Note: the PDK is modified. The flow below ran on IHP SG13G2 with a modified .lib file, in which the cells' delays, pin capacitances and power were randomly rescaled. The results are therefore not those of the original IHP SG13G2. The other PDK files (.lef, .gds, wire RC) are unchanged.

### src/rtl/alu_seq_pkg.sv
// Shared opcode map, FSM encoding, flag bundle and overflow helper for the sequential ALU.
// Latency: n/a (definitions only).
// Backpressure: n/a (definitions only).
package alu_seq_pkg;

  // Opcode map; the ADD..XOR codes match the older combinational ALU.
  localparam logic [3:0] OP_ADD = 4'h0;
  localparam logic [3:0] OP_SUB = 4'h1;
  localparam logic [3:0] OP_AND = 4'h2;
  localparam logic [3:0] OP_OR  = 4'h3;
  localparam logic [3:0] OP_XOR = 4'h4;
  localparam logic [3:0] OP_SHL = 4'h5;
  localparam logic [3:0] OP_SHR = 4'h6;
  localparam logic [3:0] OP_MUL = 4'h7;

  typedef enum logic [0:0] {
    ST_IDLE = 1'b0,
    ST_MUL  = 1'b1
  } state_t;

  // Status flags carried alongside every result.
  typedef struct packed {
    logic zero;
    logic cout;
    logic borrow;
    logic ovf;
    logic err;
  } flags_t;

  // Two's-complement overflow from the operand and result sign bits.
  // For a subtract, B's sign is inverted because A-B is A+(-B).
  function automatic logic signed_ovf(input logic a_msb, input logic b_msb,
                                      input logic r_msb, input logic is_sub);
    logic b_eff;
    b_eff = is_sub ? ~b_msb : b_msb;
    return (a_msb == b_eff) && (r_msb != a_msb);
  endfunction

endpackage

### src/rtl/alu_mul_iter.sv
// Iterative shift-add unsigned N x N multiplier with start/done strobes.
// Latency: done pulses N edges after the start edge; prod is valid while done is high.
// Backpressure: none; the caller starts it only when it can take the result.
module alu_mul_iter #(
  parameter int N = 8
) (
  input  logic             clk,
  input  logic             rst,
  input  logic             start,
  input  logic [N-1:0]     a,
  input  logic [N-1:0]     b,
  output logic             done,
  output logic [2*N-1:0]   prod
);

  localparam int CW = $clog2(N + 1);

  logic [N-1:0]   a_q;
  logic [2*N-1:0] acc;
  logic [2*N-1:0] acc_nxt;
  logic [N:0]     psum;
  logic [CW-1:0]  cnt;
  logic           busy;

  // One step: add the multiplicand into the high half if the current multiplier
  // bit (acc LSB) is set, then shift the whole accumulator right by one.
  always_comb begin
    psum    = {1'b0, acc[2*N-1:N]} + {1'b0, (acc[0] ? a_q : {N{1'b0}})};
    acc_nxt = {psum, acc[N-1:1]};
  end

  // The final step's sum is handed out combinationally so the caller can
  // register it on the same edge the counter reaches zero.
  assign done = busy && (cnt == CW'(1));
  assign prod = acc_nxt;

  // Operand latch, accumulator and iteration counter.
  always_ff @(posedge clk) begin
    if (rst) begin
      a_q  <= '0;
      acc  <= '0;
      cnt  <= '0;
      busy <= 1'b0;
    end else if (start) begin
      a_q  <= a;
      acc  <= {{N{1'b0}}, b};
      cnt  <= CW'(N);
      busy <= 1'b1;
    end else if (busy) begin
      acc <= acc_nxt;
      cnt <= cnt - CW'(1);
      if (cnt == CW'(1)) begin
        busy <= 1'b0;
      end
    end
  end

endmodule

### src/rtl/alu_seq_nbit.sv
// Registered N-bit ALU with valid/ready on both sides and an iterative multiply.
// Latency: 1 edge for single-cycle ops, N edges for MUL; one result per cycle when streaming.
// Backpressure: a held result (out_valid && !out_ready) freezes outputs and drops in_ready.
module alu_seq_nbit
  import alu_seq_pkg::*;
#(
  parameter int N  = 8,
  parameter int SW = $clog2(N)
) (
  input  logic         clk,
  input  logic         rst,
  input  logic         in_valid,
  output logic         in_ready,
  input  logic [N-1:0] A,
  input  logic [N-1:0] B,
  input  logic [3:0]   Sel,
  output logic         out_valid,
  input  logic         out_ready,
  output logic [N-1:0] Y,
  output logic [N-1:0] Y_hi,
  output logic         Zero,
  output logic         Cout,
  output logic         Borrow,
  output logic         Ovf,
  output logic         Err
);

  state_t         state;
  state_t         state_nxt;
  logic           accept;
  logic           mul_start;
  logic           mul_done;
  logic           mul_fin;
  logic [2*N-1:0] mul_prod;
  flags_t         mul_f;

  logic [SW-1:0]  sh;
  logic [N:0]     sum;
  logic [N:0]     diff;
  logic [N:0]     shl_w;
  logic [N:0]     shr_w;
  logic [N-1:0]   sc_y;
  flags_t         sc_f;
  flags_t         flg;

  assign accept    = in_valid && in_ready;
  assign mul_start = accept && (Sel == OP_MUL);
  assign mul_fin   = (state == ST_MUL) && mul_done;

  assign {Zero, Cout, Borrow, Ovf, Err} = flg;

  // State register.
  always_ff @(posedge clk) begin
    if (rst) begin
      state <= ST_IDLE;
    end else begin
      state <= state_nxt;
    end
  end

  // Next state: leave IDLE on a MUL accept, return when the multiplier finishes.
  always_comb begin
    state_nxt = state;
    case (state)
      ST_IDLE: if (mul_start) state_nxt = ST_MUL;
      ST_MUL:  if (mul_done)  state_nxt = ST_IDLE;
      default: state_nxt = ST_IDLE;
    endcase
  end

  // Ready only when idle and the output slot is empty or being drained this cycle.
  always_comb begin
    in_ready = (state == ST_IDLE) && (!out_valid || out_ready) && !rst;
  end

  alu_mul_iter #(.N(N)) u_mul (
    .clk   (clk),
    .rst   (rst),
    .start (mul_start),
    .a     (A),
    .b     (B),
    .done  (mul_done),
    .prod  (mul_prod)
  );

  // Multiply flags: only Zero is meaningful, and it covers the full product.
  always_comb begin
    mul_f      = '0;
    mul_f.zero = (mul_prod == '0);
  end

  // Single-cycle datapath. Shifts use one guard bit so the last bit shifted out
  // lands in a fixed position; a zero shift leaves the guard bit clear.
  always_comb begin
    sh    = B[SW-1:0];
    sum   = {1'b0, A} + {1'b0, B};
    diff  = {1'b0, A} - {1'b0, B};
    shl_w = {1'b0, A} << sh;
    shr_w = {A, 1'b0} >> sh;
    sc_y  = '0;
    sc_f  = '0;
    case (Sel)
      OP_ADD: begin
        sc_y     = sum[N-1:0];
        sc_f.cout = sum[N];
        sc_f.ovf  = signed_ovf(A[N-1], B[N-1], sum[N-1], 1'b0);
      end
      OP_SUB: begin
        sc_y        = diff[N-1:0];
        sc_f.borrow = diff[N];
        sc_f.ovf    = signed_ovf(A[N-1], B[N-1], diff[N-1], 1'b1);
      end
      OP_AND: sc_y = A & B;
      OP_OR:  sc_y = A | B;
      OP_XOR: sc_y = A ^ B;
      OP_SHL: begin
        sc_y      = shl_w[N-1:0];
        sc_f.cout = shl_w[N];
      end
      OP_SHR: begin
        sc_y      = shr_w[N:1];
        sc_f.cout = shr_w[0];
      end
      OP_MUL: sc_y = '0;
      default: sc_f.err = 1'b1;
    endcase
    sc_f.zero = (sc_y == '0);
  end

  // Result registers: load on a single-cycle accept or multiplier finish,
  // otherwise drop out_valid once the sink takes the result.
  always_ff @(posedge clk) begin
    if (rst) begin
      out_valid <= 1'b0;
      Y         <= '0;
      Y_hi      <= '0;
      flg       <= '0;
    end else if (accept && !mul_start) begin
      out_valid <= 1'b1;
      Y         <= sc_y;
      Y_hi      <= '0;
      flg       <= sc_f;
    end else if (mul_fin) begin
      out_valid <= 1'b1;
      Y         <= mul_prod[N-1:0];
      Y_hi      <= mul_prod[2*N-1:N];
      flg       <= mul_f;
    end else if (out_ready) begin
      out_valid <= 1'b0;
    end
  end

endmodule

### config.mk
export PLATFORM = ihp-sg13g2
export DESIGN_NAME = alu_seq_nbit
export DESIGN_NICKNAME = d
export VERILOG_FILES = /design/src/rtl/alu_seq_pkg.sv /design/src/rtl/alu_mul_iter.sv /design/src/rtl/alu_seq_nbit.sv
export SDC_FILE = /design/constraint.sdc
export NUM_CORES = 1
export LEC_CHECK = 0
export ABC_CLOCK_PERIOD_IN_PS = 2580
export BUFFER_PORTS_ARGS = -buffer_cell sg13g2_buf_4
export CAP_MARGIN = 40
export CELL_PAD_IN_SITES_DETAIL_PLACEMENT = 0
export CELL_PAD_IN_SITES_GLOBAL_PLACEMENT = 1
export CORE_ASPECT_RATIO = 1.25
export CORE_MARGIN = 20
export CORE_UTILIZATION = 45
export CTS_CLUSTER_DIAMETER = 30
export DETAILED_ROUTE_END_ITERATION = 6
export GPL_TIMING_DRIVEN = 0
export LIB_FILES = /design/modified/sg13g2_stdcell_typ_1p20V_25C.lib
export PLACE_DENSITY_LB_ADDON = 0.1
export SLEW_MARGIN = 30
export SYNTH_ARGS = -nofsm -noshare
export SYNTH_HDL_FRONTEND = slang
export SYNTH_SLANG_ARGS = --single-unit
export TNS_END_PERCENT = 50
### constraint.sdc
create_clock -name clk -period 2.58 [get_ports clk]
set_input_delay 0.774 -clock clk [delete_from_list [all_inputs] [get_ports clk]]
set_output_delay 0.774 -clock clk [all_outputs]
set_load 0.1 [all_outputs]
### ihp-sg13g2_excerpts/config.mk
# From ihp-sg13g2/config.mk (excerpt)
# The design's config.mk overrides what is set with ?=.
export DONT_USE_CELLS += \
sg13g2_lgcp_1 \
sg13g2_sighold \
sg13g2_slgcp_1 \
sg13g2_dfrbp_2
export IO_PLACER_V ?= Metal2
export IO_PLACER_H ?= Metal3
export MIN_ROUTING_LAYER    ?= Metal2
export MAX_ROUTING_LAYER    ?= Metal5
### ihp-sg13g2_excerpts/tech.lef
# From ihp-sg13g2/lef/sg13g2_tech.lef (excerpt)
LAYER Metal1
  TYPE ROUTING ;
  DIRECTION HORIZONTAL ;
  PITCH 0.42 ;
  WIDTH 0.16 ;
END Metal1
LAYER Metal2
  TYPE ROUTING ;
  DIRECTION VERTICAL ;
  PITCH 0.48 ;
  WIDTH 0.20 ;
END Metal2
LAYER Metal3
  TYPE ROUTING ;
  DIRECTION HORIZONTAL ;
  PITCH 0.42 ;
  WIDTH 0.20 ;
END Metal3
LAYER Metal4
  TYPE ROUTING ;
  DIRECTION VERTICAL ;
  PITCH 0.48 ;
  WIDTH 0.20 ;
END Metal4
LAYER Metal5
  TYPE ROUTING ;
  DIRECTION HORIZONTAL ;
  PITCH 0.42 ;
  WIDTH 0.20 ;
END Metal5
# From ihp-sg13g2/lef/sg13g2_stdcell.lef (excerpt)
SITE CoreSite
  CLASS CORE ;
  SIZE 0.48 BY 3.78 ;
END CoreSite
### ihp-sg13g2_excerpts/setRC.tcl
# From ihp-sg13g2/setRC.tcl (excerpt)
# kohm/um and pF/um, for estimates until the routed wires are extracted.
set_layer_rc -layer Metal2 -resistance 2.53519E-03 -capacitance 1.69121E-04
set_layer_rc -layer Metal3 -resistance 1.54329E-03 -capacitance 1.82832E-04
set_layer_rc -layer Metal4 -resistance 6.31424E-04 -capacitance 1.66454E-04
set_layer_rc -layer Metal5 -resistance 6.84051E-04 -capacitance 8.57431E-05
set_wire_rc -signal -resistance 2.07259E-03 -capacitance 1.73072E-04
set_wire_rc -clock -resistance 2.48603E-03 -capacitance 1.44812E-04
### ihp-sg13g2_excerpts/modified/cells.lib
/* modified .lib (not the original values) */
/* An excerpt, not the whole library; the values are the modified ones that the flow read. It holds,
   for a selection of cell families, the type with the most total area after synthesis (run 1). It
   also covers part of the worst setup path after synthesis (run 1). Delay tables are given for some
   arcs of that path, cut to the rows and columns near its slews and loads. Further tables are
   examples, with their first few index points only. Other cells, attributes and tables are omitted.
   */
/* /design/modified/sg13g2_stdcell_typ_1p20V_25C.lib (modified) */
library (sg13g2_stdcell_typ_1p20V_25C) {
  delay_model : table_lookup;
  capacitive_load_unit (1,pf);
  leakage_power_unit : "1pW";
  time_unit : "1ns";
  voltage_unit : "1V";
  nom_voltage : 1.2;
  power_lut_template (POWER_7x7ds1) {
    variable_1 : input_transition_time;
    variable_2 : total_output_net_capacitance;
  }
  lu_table_template (TIMING_DELAY_7x7ds1) {
    variable_1 : input_net_transition;
    variable_2 : total_output_net_capacitance;
  }
  power_lut_template (passive_POWER_7x1ds1) {
    variable_1 : input_transition_time;
  }
  cell (sg13g2_a21oi_1) {
    area : 9.072;
    cell_leakage_power : 73.2653;
    pin (Y) {
      direction : "output";
      function : "!((A1*A2)+B1)";
      max_capacitance : 0.3;
      timing () {
        related_pin : "A1";
        timing_sense : negative_unate;
        timing_type : combinational;
        cell_rise (TIMING_DELAY_7x7ds1) {
          index_1 ("0.0186, 0.0966, 0.174");
          index_2 ("0.001, 0.0234");
          values ( \
            "0.0586378, 0.223379", \
            "0.0908097, 0.263952", \
            "0.108421, 0.298065" \
          );
        }
      }
    }
    pin (A1) {
      direction : "input";
      capacitance : 0.00274267;
      rise_capacitance : 0.00271719;
      fall_capacitance : 0.00276815;
    }
    pin (A2) {
      direction : "input";
      capacitance : 0.00277504;
      rise_capacitance : 0.0028172;
      fall_capacitance : 0.00273288;
    }
    pin (B1) {
      direction : "input";
      capacitance : 0.00261924;
      rise_capacitance : 0.00268341;
      fall_capacitance : 0.00255509;
    }
  }
  cell (sg13g2_and2_1) {
    area : 9.072;
    cell_leakage_power : 107.336;
    pin (X) {
      direction : "output";
      function : "(A*B)";
      max_capacitance : 0.3;
      timing () {
        related_pin : "B";
        timing_sense : positive_unate;
        timing_type : combinational;
        cell_rise (TIMING_DELAY_7x7ds1) {
          index_1 ("0.0186, 0.0966, 0.174");
          index_2 ("0.0648, 0.108");
          values ( \
            "0.288052, 0.423245", \
            "0.323977, 0.459344", \
            "0.349361, 0.48453" \
          );
        }
      }
    }
    pin (A) {
      direction : "input";
      capacitance : 0.00294937;
      rise_capacitance : 0.00295147;
      fall_capacitance : 0.00294726;
    }
    pin (B) {
      direction : "input";
      capacitance : 0.0029419;
      rise_capacitance : 0.00300382;
      fall_capacitance : 0.00287998;
    }
  }
  cell (sg13g2_buf_1) {
    area : 7.2576;
    cell_leakage_power : 78.3251;
    pin (X) {
      direction : "output";
      function : "A";
      max_capacitance : 0.3;
      timing () {
        related_pin : "A";
        timing_sense : positive_unate;
        timing_type : combinational;
        cell_fall (TIMING_DELAY_7x7ds1) {
          index_1 ("0.0186, 0.0966, 0.174");
          index_2 ("0.001, 0.0234");
          values ( \
            "0.0526983, 0.107891", \
            "0.0854813, 0.142136", \
            "0.105421, 0.163464" \
          );
        }
      }
    }
    pin (A) {
      direction : "input";
      capacitance : 0.002535;
      rise_capacitance : 0.00256786;
      fall_capacitance : 0.00250214;
    }
  }
  cell (sg13g2_buf_2) {
    area : 9.072;
    pin (X) {
      direction : "output";
      function : "A";
      max_capacitance : 0.6;
      timing () {
        related_pin : "A";
        timing_sense : positive_unate;
        timing_type : combinational;
        cell_rise (TIMING_DELAY_7x7ds1) {
          index_1 ("0.0186, 0.0966");
          index_2 ("0.001, 0.0468, 0.078");
          values ( \
            "0.0560683, 0.126202, 0.169967", \
            "0.0935084, 0.164723, 0.20844" \
          );
        }
      }
    }
    pin (A) {
      direction : "input";
      capacitance : 0.00293357;
      rise_capacitance : 0.00298256;
      fall_capacitance : 0.00288458;
    }
  }
  cell (sg13g2_dfrbpq_1) {
    area : 48.9888;
    cell_leakage_power : 275.679;
    pin (Q) {
      direction : "output";
      function : "IQ";
      max_capacitance : 0.3;
      timing () {
        related_pin : "CLK";
        timing_sense : non_unate;
        timing_type : rising_edge;
        cell_rise (TIMING_DELAY_7x7ds1) {
          index_1 ("0.0186, 0.0966");
          index_2 ("0.001, 0.0234, 0.039");
          values ( \
            "0.148496, 0.210478, 0.251628", \
            "0.184189, 0.246717, 0.287977" \
          );
        }
      }
    }
    pin (CLK) {
      direction : "input";
      capacitance : 0.00340671;
      rise_capacitance : 0.0036523;
      fall_capacitance : 0.00312018;
      internal_power () {
        rise_power (passive_POWER_7x1ds1) {
          index_1 ("0.0186, 0.0966");
          values ( \
            "0.0123724, 0.0119398" \
          );
        }
      }
    }
    pin (D) {
      direction : "input";
      capacitance : 0.00174613;
      rise_capacitance : 0.00173372;
      fall_capacitance : 0.00175856;
    }
    pin (RESET_B) {
      direction : "input";
      capacitance : 0.00625659;
      rise_capacitance : 0.00626881;
      fall_capacitance : 0.00624641;
    }
    ff (IQ,IQN) {
      clear : "RESET_B'";
      clocked_on : "CLK";
      next_state : "D";
    }
  }
  cell (sg13g2_inv_1) {
    area : 5.4432;
    cell_leakage_power : 43.4722;
    pin (Y) {
      direction : "output";
      function : "!(A)";
      max_capacitance : 0.3;
      timing () {
        related_pin : "A";
        timing_sense : negative_unate;
        timing_type : combinational;
        cell_rise (TIMING_DELAY_7x7ds1) {
          index_1 ("0.0186, 0.0966, 0.174");
          index_2 ("0.001, 0.0234");
          values ( \
            "0.0269398, 0.111215", \
            "0.0521818, 0.166866", \
            "0.0647917, 0.210949" \
          );
        }
      }
    }
    pin (A) {
      direction : "input";
      capacitance : 0.0030395;
      rise_capacitance : 0.00309435;
      fall_capacitance : 0.00298465;
    }
  }
  cell (sg13g2_mux2_1) {
    area : 18.144;
    cell_leakage_power : 241.412;
    pin (X) {
      direction : "output";
      function : "(!S*A0)+(S*A1)";
      max_capacitance : 0.3;
      timing () {
        related_pin : "A0";
        timing_sense : positive_unate;
        timing_type : combinational;
        cell_rise (TIMING_DELAY_7x7ds1) {
          index_1 ("0.0186, 0.0966");
          index_2 ("0.001, 0.0234");
          values ( \
            "0.0839835, 0.159055", \
            "0.121735, 0.19716" \
          );
        }
      }
    }
    pin (A0) {
      direction : "input";
      capacitance : 0.00294738;
      rise_capacitance : 0.00299239;
      fall_capacitance : 0.00290236;
    }
    pin (A1) {
      direction : "input";
      capacitance : 0.00305769;
      rise_capacitance : 0.00310251;
      fall_capacitance : 0.00301286;
    }
    pin (S) {
      direction : "input";
      capacitance : 0.00535333;
      rise_capacitance : 0.00540239;
      fall_capacitance : 0.00530427;
    }
  }
  cell (sg13g2_nand2_1) {
    area : 7.2576;
    cell_leakage_power : 44.6851;
    pin (Y) {
      direction : "output";
      function : "!(A*B)";
      max_capacitance : 0.3;
      timing () {
        related_pin : "B";
        timing_sense : negative_unate;
        timing_type : combinational;
        cell_fall (TIMING_DELAY_7x7ds1) {
          index_1 ("0.3294, 0.6408");
          index_2 ("0.001, 0.0234");
          values ( \
            "0.0757131, 0.203021", \
            "0.0957145, 0.268382" \
          );
        }
      }
      internal_power () {
        related_pin : "B";
        rise_power (POWER_7x7ds1) {
          index_1 ("0.0186, 0.0966");
          index_2 ("0.001, 0.0234, 0.039");
          values ( \
            "0.00360612, 0.00387887, 0.00383324", \
            "0.0033241, 0.00362722, 0.00363682" \
          );
        }
      }
    }
    pin (A) {
      direction : "input";
      capacitance : 0.00253962;
      rise_capacitance : 0.00257632;
      fall_capacitance : 0.00250291;
    }
    pin (B) {
      direction : "input";
      capacitance : 0.00262075;
      rise_capacitance : 0.00272451;
      fall_capacitance : 0.00251698;
    }
  }
  cell (sg13g2_nor2_1) {
    area : 7.2576;
    cell_leakage_power : 63.0219;
    pin (Y) {
      direction : "output";
      function : "!(A+B)";
      max_capacitance : 0.3;
      timing () {
        related_pin : "B";
        timing_sense : negative_unate;
        timing_type : combinational;
        cell_rise (TIMING_DELAY_7x7ds1) {
          index_1 ("0.0186, 0.0966, 0.174");
          index_2 ("0.001, 0.0234, 0.039");
          values ( \
            "0.0404058, 0.191388, 0.294094", \
            "0.0664829, 0.231634, 0.334454", \
            "0.0805686, 0.269552, 0.373839" \
          );
        }
      }
    }
    pin (A) {
      direction : "input";
      capacitance : 0.00276702;
      rise_capacitance : 0.00274108;
      fall_capacitance : 0.00279295;
    }
    pin (B) {
      direction : "input";
      capacitance : 0.00265634;
      rise_capacitance : 0.00272342;
      fall_capacitance : 0.00258926;
    }
  }
  cell (sg13g2_o21ai_1) {
    area : 9.072;
    cell_leakage_power : 86.1152;
    pin (Y) {
      direction : "output";
      function : "!((A1+A2)*B1)";
      max_capacitance : 0.3;
      timing () {
        related_pin : "A1";
        timing_sense : negative_unate;
        timing_type : combinational;
        cell_rise (TIMING_DELAY_7x7ds1) {
          index_1 ("0.0186, 0.0966, 0.174");
          index_2 ("0.001, 0.0234");
          values ( \
            "0.0721888, 0.241517", \
            "0.102976, 0.276515", \
            "0.122995, 0.306466" \
          );
        }
      }
      internal_power () {
        related_pin : "B1";
        rise_power (POWER_7x7ds1) {
          index_1 ("0.0186, 0.0966");
          index_2 ("0.001, 0.0234");
          values ( \
            "0.00169162, 0.0022046", \
            "0.00153842, 0.00196884" \
          );
        }
      }
    }
    pin (A1) {
      direction : "input";
      capacitance : 0.00455159;
      rise_capacitance : 0.00467664;
      fall_capacitance : 0.00442654;
    }
    pin (A2) {
      direction : "input";
      capacitance : 0.00450981;
      rise_capacitance : 0.00476218;
      fall_capacitance : 0.00425744;
    }
    pin (B1) {
      direction : "input";
      capacitance : 0.004333;
      rise_capacitance : 0.00445449;
      fall_capacitance : 0.00421151;
    }
  }
  cell (sg13g2_or2_1) {
    area : 9.072;
    cell_leakage_power : 75.8307;
    pin (X) {
      direction : "output";
      function : "(A+B)";
      max_capacitance : 0.3;
      timing () {
        related_pin : "A";
        timing_sense : positive_unate;
        timing_type : combinational;
        cell_rise (TIMING_DELAY_7x7ds1) {
          index_1 ("0.0186, 0.0966");
          index_2 ("0.001, 0.0234, 0.039");
          values ( \
            "0.0670764, 0.145586, 0.197271", \
            "0.111301, 0.190433, 0.242182" \
          );
        }
      }
    }
    pin (A) {
      direction : "input";
      capacitance : 0.00219719;
      rise_capacitance : 0.00218878;
      fall_capacitance : 0.00220559;
    }
    pin (B) {
      direction : "input";
      capacitance : 0.00204444;
      rise_capacitance : 0.00209057;
      fall_capacitance : 0.00199829;
    }
  }
  cell (sg13g2_tiehi) {
    area : 7.2576;
    cell_leakage_power : 48.1949;
    pin (L_HI) {
      direction : "output";
      function : "1";
    }
  }
  cell (sg13g2_xor2_1) {
    area : 14.5152;
    cell_leakage_power : 149.702;
    pin (X) {
      direction : "output";
      function : "(A^B)";
      max_capacitance : 0.3;
      timing () {
        related_pin : "A";
        timing_sense : non_unate;
        timing_type : combinational;
        cell_rise (TIMING_DELAY_7x7ds1) {
          index_1 ("0.0186, 0.0966");
          index_2 ("0.001, 0.0234");
          values ( \
            "0.0698842, 0.226894", \
            "0.103934, 0.266283" \
          );
        }
      }
    }
    pin (A) {
      direction : "input";
      capacitance : 0.0063198;
      rise_capacitance : 0.00639502;
      fall_capacitance : 0.00624457;
    }
    pin (B) {
      direction : "input";
      capacitance : 0.00564917;
      rise_capacitance : 0.00573845;
      fall_capacitance : 0.0055599;
    }
  }
}
# results with the modified .lib
# ---- Word-level counts from Yosys, hierarchy flattened
# Cells that the tools add are included.
dict set report word_totals {
  register_bits 52
  output_inout_bits 23
  word_cells 83
  inputBits 24
}
dict set report classes {
  shift 2
  eq_ne 12
  n_reduce_logical 22
  n_addsub 4
  n_bitwise 5
  muxes 23
}
# operator count
set ops {}
lappend ops {{$pmux 8 s7} 1}
lappend ops {{$mux 8} 5}
lappend ops {{$add 8x8->9} 2}
lappend ops {{$eq 4x3->1 const B} 4}
lappend ops {{$logic_not 16->1} 1}
lappend ops {{$mux 1} 10}
lappend ops {{$mux 5} 2}
lappend ops {{$logic_and 1x1->1} 9}
lappend ops {{$shl 8x3->9} 1}
lappend ops {{$shr 9x3->9} 1}
lappend ops {{$sub 8x8->9} 1}
lappend ops {{$and 8x8->8} 1}
lappend ops {{$eq 4x1->1 const B} 2}
lappend ops {{$eq 4x2->1 const B} 2}
lappend ops {{$logic_not 8->1} 1}
lappend ops {{$mux 4} 2}
lappend ops {{$or 8x8->8} 1}
lappend ops {{$reduce_or 8->1} 1}
lappend ops {{$xor 8x8->8} 1}
lappend ops {{$logic_not 4->1} 1}
lappend ops {{$pmux 1 s2} 2}
lappend ops {{$reduce_bool 2->1} 2}
lappend ops {{$reduce_or 2->1} 2}
lappend ops {{$sub 4x1->4 const B} 1}
lappend ops {{other kinds (7)} 12}

# ---- Depth between registers and ports, before layout
# Gate-level depths: netlist (run 1).
dict set report logic_depth {
  depth_word 9
  mapped_depth 12
  mapped_depth_nobuf 9
}

# ---- Modules after synthesis
# From an unflattened synthesis (run 1), not the netlist that was laid out.
dict set report hier_totals {
  hier_cells 706
  area_unflattened_um2 9069.7
}
# module area_each_um2 seq_area_each_um2 n_inst cells_each
set by_module_without_submodules {}
lappend by_module_without_submodules {alu_seq_nbit 5511.7 1126.7 1 452}
lappend by_module_without_submodules {alu_mul_iter 3558.0 1420.7 1 254}

# ---- Worst setup path before layout (run 1)
# No wires, ideal clock.
dict set report synth_timing {
  path_kind {in2reg}
  from {input rst}
  to {register flg (netlist bit Zero)}
  cell_stages 11
  t_required_ns 2.468
  path_slack_ns 0.161
  arrival_time_ns 2.306
  setup_time_ns 0.112
  n_path_buf 2
  cell_sequence {buf_1 nor2_1 and2_1 nand2_1 nor2_1 buf_2 nor2_1 nor4_1 and4_1 nand4_1 nand3_1}
}
dict set report synth_via {
  elab_chain_len 7
  elab_cells_between_ends 8
  classes_between {mux: 1; reduce/logical: 7}
}
# item line_no
set synth_rtl {}
lappend synth_rtl {{start, declared} alu_seq_nbit.sv:11} ;# input logic rst,
lappend synth_rtl {{$logic_not 1->1 (*)} alu_seq_nbit.sv:73} ;# in_ready = (state == ST_IDLE) && (!out_valid || out_ready) && !rst;
lappend synth_rtl {{$logic_and 1x1->1 (*)} alu_seq_nbit.sv:73}
lappend synth_rtl {{named net in_ready} alu_seq_nbit.sv:13} ;# output logic in_ready,
lappend synth_rtl {{$logic_and 1x1->1 (*)} alu_seq_nbit.sv:46} ;# assign accept = in_valid && in_ready;
lappend synth_rtl {{$logic_and 1x1->1} alu_seq_nbit.sv:47} ;# assign mul_start = accept && (Sel == OP_MUL);
lappend synth_rtl {{$logic_not 1->1} alu_seq_nbit.sv:138} ;# end else if (accept && !mul_start) begin
lappend synth_rtl {{$logic_and 1x1->1 (*)} alu_seq_nbit.sv:138}
lappend synth_rtl {{$mux 5 / $reduce_bool 2->1 (equally long branches)} n/a}
lappend synth_rtl {{end signal, assigned} alu_seq_nbit.sv:147} ;# flg <= mul_f;
lappend synth_rtl {{end, declared} alu_seq_nbit.sv:44} ;# flags_t flg;
# The timed path passes the listed nets; every way through them passes the cells marked *.
# A chain may end at the register's enable or synchronous reset.

# ---- Worst setup path in the final report (run 1)
dict set report layout_timing {
  from {input Sel[2]}
  to {register Y[4]}
}
dict set report layout_via {
  elab_chain_len 5
  elab_cells_between_ends 14
  classes_between {eq/ne: 7; mux: 2; reduce/logical: 5}
}
# item line_no
set layout_rtl {}
lappend layout_rtl {{start, declared} alu_seq_nbit.sv:16} ;# input logic [3:0] Sel,
lappend layout_rtl {{parallel branches: the longest is 5 deep, another holds $pmux 8 s7} n/a}
lappend layout_rtl {{end signal, assigned} alu_seq_nbit.sv:140} ;# Y <= sc_y;
lappend layout_rtl {{end signal, assigned} alu_seq_nbit.sv:145} ;# Y <= mul_prod[N-1:0];
lappend layout_rtl {{end, declared} alu_seq_nbit.sv:19} ;# output logic [N-1:0] Y,
# Parallel ways; which one is timed is not known.

# ---- The excerpt's cells in the synthesized netlist (run 1)
# cell count area_um2
set synth_cells_by_type {}
lappend synth_cells_by_type {dfrbpq_1 52 2547.4}
lappend synth_cells_by_type {nand2_1 84 609.6}
lappend synth_cells_by_type {o21ai_1 60 544.3}
lappend synth_cells_by_type {nor2_1 71 515.3}
lappend synth_cells_by_type {a21oi_1 50 453.6}
lappend synth_cells_by_type {buf_1 41 297.6}
lappend synth_cells_by_type {mux2_1 15 272.2}
lappend synth_cells_by_type {xor2_1 14 203.2}
lappend synth_cells_by_type {and2_1 16 145.2}
lappend synth_cells_by_type {buf_2 11 99.8}
lappend synth_cells_by_type {inv_1 18 98.0}
lappend synth_cells_by_type {or2_1 10 90.7}
lappend synth_cells_by_type {tiehi 1 7.3}
lappend synth_cells_by_type {{types not in the excerpt (23)} 205 2387.1}
lappend synth_cells_by_type {{all cells} 648 8271.2}

# ---- Cell delays on the worst setup path before layout (run 1)
# No wires, ideal clock.
dict set report synth_launch {
  path_kind {in2reg}
  port_arrival_ns 0.7740
}
# cell pins edges in_slew_ns fanout load_cap_pF arc_delay_ns
set synth_path_arcs {}
lappend synth_path_arcs {buf_1 A->X fall->fall 0.0000 6 0.0154 0.0801}
lappend synth_path_arcs {nor2_1 B->Y fall->rise 0.0561 1 0.0030 0.0671}
lappend synth_path_arcs {and2_1 B->X rise->rise 0.0580 3 0.1057 0.4344}
lappend synth_path_arcs {nand2_1 B->Y rise->fall 0.4922 2 0.0056 0.1171}
lappend synth_path_arcs {nor2_1 A->Y fall->rise 0.0826 1 0.0030 0.0838}
lappend synth_path_arcs {buf_2 A->X rise->rise 0.0571 9 0.0243 0.1105}
lappend synth_path_arcs {nor2_1 A->Y rise->fall 0.0612 9 0.0238 0.1176}
lappend synth_path_arcs {nor4_1 A->Y fall->rise 0.1010 1 0.0030 0.1887}
lappend synth_path_arcs {and4_1 D->X rise->rise 0.1311 1 0.0028 0.2071}
lappend synth_path_arcs {nand4_1 D->Y rise->fall 0.0444 1 0.0026 0.0852}
lappend synth_path_arcs {nand3_1 B->Y fall->rise 0.0694 1 0.0017 0.0409}
dict set report synth_path_end {
  arrival_time_ns 2.3064
  t_required_ns 2.4676
  path_slack_ns 0.1611
}

# results with the modified .lib
==> impl_metrics.py, run 1 <==
metrics = {
    "run_status": {
        "outcome": "finished clean",
    },
    "pwr": {
        "internal_power_mw": 1.92,
        "cellPowerDensity_nw_per_um2": 239,
        "clkPwrFrac": 0.278,
        "swShare": 0.202,
        "vdd_drop_max_mv": 13.6,
        "power.total_mw": 2.41,
        "p_sw_uw": 486,
        "leakagePower_nw": 421,
        "seqPwrFrac": 0.522,
        "p_comb_frac": 0.200,
    },
    "setup_path": {
        "slowest_delay_ns": 0.32,
        "worstSetupPathType": "in -> reg",
        "cp_max_fo": 8,
        "critPathCaptureType": "flop",
        "slowest_stage": "nor3_1",
        "crit_family": "buffers and inverters",
        "cp_common_cell": "buf_1",
        "cp_num_buf_inv": 10,
        "r2r-start": "u_mul.cnt[0]",
        "worstSetupStartpointType": "input port",
        "startpoint": "Sel[2]",
        "worst_ep_arrival_time_ns": 2.54,
        "critPathRequiredTime_ns": 2.64,
        "cp_cell_sequence": "buf_4, buf_2, buf_2, nand2b_1, buf_2, nor3_1, and3_1, a221oi_1, o21ai_1, a221oi_1, buf_2, buf_1, buf_1, buf_1, buf_1, buf_1, o21ai_1",
    },
    "hold_path": {
        "min_path_type": "reg -> reg",
        "min_from": "Y_hi[7]",
    },
    "layout": {
        "final_layout_size_suffix_gt1_frac": 0.127,
        "syn_to_final_growth_pct": 21.7,
        "diodes": 0,
        "nNetsFinal": 832,
    },
    "yosys": {
        "synth_area_leaders": "dfrbpq_1, nand2_1, o21ai_1",
        "yosys.area.top_type_share": 0.308,
        "yosysMostFrequentCell": "nand2_1",
        "yosys_warnings": 1,
        "ys_types": 36,
        "avgSynthCellArea_um2": 12.8,
        "yosys.area.top_type": "dfrbpq_1",
        "synth_flop_cell": "dfrbpq_1",
        "syn_inst": 648,
        "synth_common_cells": "nand2_1, nor2_1, o21ai_1",
        "synth_seq_area_share": 0.308,
        "synth_area_um2": 8270,
        "ys_ff_latch": 52,
    },
    "routing": {
        "ant_nets": 0,
        "via_per_inst": 6.51,
        "drt_iter0_markers": 470,
        "wl_per_cell_um": 27.7,
        "drtPass1Iterations": 6,
        "vias": 5271,
        "drc_errors": 0,
        "wl_um": 22400,
    },
    "die": {
        "start_util": 0.464,
        "fp-row-count": 39,
        "dieArea_um2": 30900,
        "core_area_um2": 17800,
        "io_pins": 47,
        "die_w_um": 161,
        "fp.dieH_um": 192,
        "well_tap_count": 0,
    },
    "timing": {
        "min_period_over_period": 0.963,
        "clock_skew_ns": 0.00378,
        "min_period_ns": 2.48,
        "drv_fanout": 0,
        "max_freq_ghz": 0.403,
        "hold_ws_ns": 0.304,
        "finalSetupViolCount": 0,
        "hold_violations": 0,
        "tightest_slew_ns": 0.485,
        "maxSlewViolCount": 0,
        "slew_headroom": 0.807,
    },
    "global_routing": {
        "grt_pass1_vias": 4930,
        "grt_usage": 0.0977,
        "grtUsagemetal4": 0.00742,
        "grt_overflow_total": 0,
        "use_metal3": 0.125,
        "grt-busiest-layer": "Metal2",
        "grt_start_max_net_pins": 9,
        "use_metal2": 0.279,
        "grt_pass1_wl_um": 34100,
        "antenna_found_initial": 0,
    },
    "cts": {
        "ctsHoldBuffers": 0,
        "clockRootBuffer": "buf_8",
        "cts_buffers": 9,
        "cts.sinks": 52,
        "htreeDepth": 3,
        "path_clk_slew_ns": 0.03,
        "clk_latency_ns": 0.19,
        "cts_buffer_depth": 2,
        "cts_tree": "done",
    },
    "placement": {
        "place_hpwl_um": 18300,
        "port_buffers": 40,
        "place.gp.congestion": 0.525,
    },
    "job": {
        "drv_cap": 0,
    },
}
## state kept, by name (all words and copies together), names as in the netlist, 4 cells and up
signal,flops
Y_hi,8
Y,8
u_mul.a_q,8
u_mul.acc,16
u_mul.cnt,4
## through the flow
| step | util | setup WS, ns | setup TNS, ns | std cells | instance area, um2 |
|---|---|---|---|---|---|
| 2_1_floorplan | - | 0.161 | 0 | 699 | 8640 |
| 3_3_place_gp | 0.517 | -0.262 | -0.320 | 739 | 9220 |
| 3_5_place_dp | 0.534 | -0.574 | -2.55 | 781 | 9530 |
| 4_1_cts | 0.553 | 0.00106 | 0 | 804 | 9870 |
| 5_1_grt | 0.565 | -0.0182 | -0.0182 | 810 | 10100 |
| 6_report | 0.565 | 0.0958 | 0 | 810 | 10100 |
## path summary, 6_finish.rpt
kind | to | slack (ns) | depth (start not counted)
worst min-delay path | Y_hi[7] | 0.30 | 2
worst min register to register | Y_hi[7] | 0.30 | 2
worst max register to register | Zero | 0.67 | 10
worst max-delay path | Y[4] | 0.1 | 17
## power by group through the flow
stage	clock (mW)	sequential (mW)	combinational (mW)
final	0.671	1.26	0.482
after global routing	0.706	1.26	0.514
after CTS	0.676	1.26	0.451
after detailed placement	0	1.27	0.435
after global placement	0	1.27	0.413
after floorplan	0	1.31	0.253
## layout make-up
cell class                 count  area (um2)
buffer                        55         455
sequential                    52        2550
multi-input combinational    518        5150
clock buffer                   9         212
fill                        1051        7770
inverter                      20         120
timing repair buffer         100        1190
clock inverter                 4        21.8
tie                           52         377
## tightest hold or removal path, cell delays in order (launching register included)
cell and delay [ns]:
dfrbpq_1 0.17, nand2_1 0.03, a21oi_1 0.07
## per-layer routing
| layer | vias up | wire, um | part of all wire |
|---|---|---|---|
| Metal1 | 2582 | - | - |
| Metal2 | 2435 | 12100 | 0.54 |
| Metal3 | 254 | 8400 | 0.37 |
| Metal4 | 0 | 1900 | 0.085 |
| Metal5 | - | 0 | 0 |
## layout by cell type (no fill, tap or decap), types with 20 or more instances in the layout
cell,instances
dfrbpq_1,52
nor2_1,69
nand2b_1,21
a21oi_1,50
tiehi,52
nor3_1,31
buf_4,49
nand2_1,84
nor2b_1,25
a221oi_1,24
buf_1,77
buf_2,23
o21ai_1,60
inv_1,20
## logic make-up (layout without fill, tap and decap cells)
family | Yosys count | in the layout | share of synthesized area
and+or+nand+nor | 318 | 318 | 0.335
AOI/OAI and AO/OA | 158 | 158 | 0.196
buffers and inverters | 77 | 188 | 0.0715
DFF | 52 | 52 | 0.308
xor gates and xnor gates | 24 | 24 | 0.0421
muxes | 18 | 18 | 0.0467
other | 1 | 52 | 0.000877
## repair_timing
action                                  4_1_cts  5_1_grt
endpoints found under the setup margin        2        7
setup buffers                                10        8
pin swaps                                     5       23
gates resized for setup                      11       33
Power figures use the tool's default switching activity.
==> run 2, diff against run 1 <==
--- a/config.mk
+++ b/config.mk
@@ -12,7 +12,7 @@
 export CELL_PAD_IN_SITES_GLOBAL_PLACEMENT = 1
 export CORE_ASPECT_RATIO = 1.25
 export CORE_MARGIN = 20
-export CORE_UTILIZATION = 45
+export CORE_UTILIZATION = 47
 export CTS_CLUSTER_DIAMETER = 30
 export DETAILED_ROUTE_END_ITERATION = 6
 export GPL_TIMING_DRIVEN = 0
# results with the modified .lib
==> impl_metrics.py, run 2 (synthesis results as in run 1) <==
metrics = {
    "run_status": {
        "outcome": "finished clean",
    },
    "layout": {
        "largest_reg_flops": 16,
        "final_common_cell": "nand2_1",
        "final_cell_mix": "nand2_1, buf_1, nor2_1",
        "diodes": 0,
        "fillCellCount": 1033,
        "fin_util": 0.589,
        "final_layout_size_suffix_gt1_frac": 0.131,
        "nNetsFinal": 831,
        "instances_no_fill": 809,
        "finalInstanceArea_um2": 9990,
        "syn_to_final_growth_pct": 20.8,
        "largest-register": "u_mul.acc",
    },
    "timing": {
        "max_freq_ghz": 0.393,
        "finalSetupViolCount": 0,
        "maxSlewViolCount": 0,
        "fin_ws_ns": 0.0331,
        "tightest_slew_ns": 0.470,
        "min_period_ns": 2.55,
        "min_period_over_period": 0.987,
        "slew_headroom": 0.813,
        "clock_skew_ns": 0.00518,
        "drv_fanout": 0,
        "hold_violations": 0,
    },
    "hold_path": {
        "min_from": "Zero",
        "hold_end": "Zero",
        "min_path_cells": 2,
        "min_path_type": "reg -> reg",
    },
    "global_routing": {
        "grt_pass1_wl_um": 34300,
        "grt_usage": 0.0998,
        "grt_overflow_total": 0,
        "grt_start_max_net_pins": 9,
        "grt_pass1_vias": 4950,
        "antenna_found_initial": 0,
    },
    "setup_path": {
        "rrSetupSlack_ns": 0.69,
        "r2r-start": "u_mul.cnt[0]",
        "worstSetupStartpointType": "input port",
        "worstSetupPathType": "in -> reg",
        "reg2regPathDepth": 10,
        "worst_ep_arrival_time_ns": 2.62,
        "critPathRequiredTime_ns": 2.65,
        "crit_family": "simple AND/OR/NAND/NOR gates",
        "reg2reg_to": "Zero",
        "cp_num_buf_inv": 4,
        "critPathCaptureType": "flop",
        "cp_cell_sequence": "buf_4, buf_4, buf_2, and2_2, a21oi_2, a221oi_1, nor3_2, buf_2, xnor2_1, nor2_1, or4_1, or4_1, nand3_1",
        "cp_max_fo": 8,
        "slowest_delay_ns": 0.29,
        "slowest_stage": "a221oi_1",
    },
    "placement": {
        "place_hpwl_um": 18100,
        "placed_cells": 781,
        "pre_cts_ws_ns": -0.448,
        "port_buffers": 40,
        "place_area_um2": 9530,
        "place.gp.congestion": 0.534,
    },
    "pwr": {
        "leakagePower_nw": 367,
        "cellPowerDensity_nw_per_um2": 239,
        "vdd_drop_max_mv": 5.80,
    },
    "routing": {
        "drtPass1Iterations": 5,
        "drc_errors": 0,
        "wl_um": 22000,
        "drt_iter0_markers": 467,
        "via_per_inst": 6.55,
        "vias": 5298,
        "ant_nets": 0,
        "wl_per_cell_um": 27.2,
    },
    "die": {
        "fp-row-count": 38,
        "dieArea_um2": 29900,
        "die_w_um": 159,
        "core_area_um2": 17000,
        "fp.dieH_um": 188,
        "well_tap_count": 0,
        "io_pins": 47,
        "start_util": 0.488,
    },
    "cts": {
        "htreeDepth": 3,
        "cts.sinks": 52,
        "cts_buffer_depth": 2,
        "clockRootBuffer": "buf_8",
        "cts_tree": "done",
        "clk_latency_ns": 0.19,
        "path_clk_slew_ns": 0.03,
        "cts_buffers": 9,
        "ctsHoldBuffers": 0,
    },
    "job": {
        "drv_cap": 0,
    },
}
run 2: changes by cell type in the layout (fill, tap and decap cells not counted), sizes merged:
cell / delta
buf: -1
run 2: repair_timing:
item / CTS / global route
resized for setup: 6 / 32
endpoints found under the setup margin: 2 / 9
setup buffers: 7 / 8
pin swaps: 3 / 16
run 2: power breakdown:
group	switching [mW]	internal, mW	total (mW)
combinational	0.245	0.225	0.470
clock	0.226	0.440	0.666
sequential	0.00823	1.25	1.26
total	0.479	1.91	2.39
run 2: layout make-up:
class	instances	area [um2]	area share
tie cells	52	377	0.0378
multi-input cells	518	5150	0.515
repair buffers	97	1090	0.109
plain buffers	57	479	0.0479
clock buffers	9	212	0.0212
clock inverters	4	21.8	0.00218
inverters	20	120	0.0120
flip-flops and latches	52	2550	0.255
run 2: per-stage QoR:
stage / setup TNS [ns] / total power [mW] / hold slack [ns]
6_report: 0 / 2.39 / 0.291
5_1_grt: -0.00666 / 2.46 / 0.304
4_1_cts: 0 / 2.37 / 0.294
3_5_place_dp: -2.02 / 1.70 / 0.283
3_3_place_gp: -0.235 / 1.68 / 0.283
2_1_floorplan: 0 / 1.56 / 0.276
run 2: worst min-delay path, cell delays in order, from the launching register on:
cell and delay (ns):
dfrbpq_1 0.17, nand3b_1 0.04, nand3_1 0.05
run 2: metal layers:
layer   wire, um  up-vias  global-route usage
Metal5        25        -                   0
Metal4      1800        4             0.00530
Metal3      8180      276               0.125
Metal2     12000     2441               0.291
Metal1         -     2577                   -
run 2: worst max-delay path by stage:
stage	slack, ns	startpoint	endpoint	cells after the start
6_report	0.03	B[2]	Zero	13
5_1_grt	-0.007	B[2]	Zero	12
4_1_cts	0.002	B[0]	Zero	12
3_5_place_dp	-0.45	B[0]	Zero	13
3_3_place_gp	-0.19	B[1]	Zero	11
2_1_floorplan	0.16	rst	Zero	11
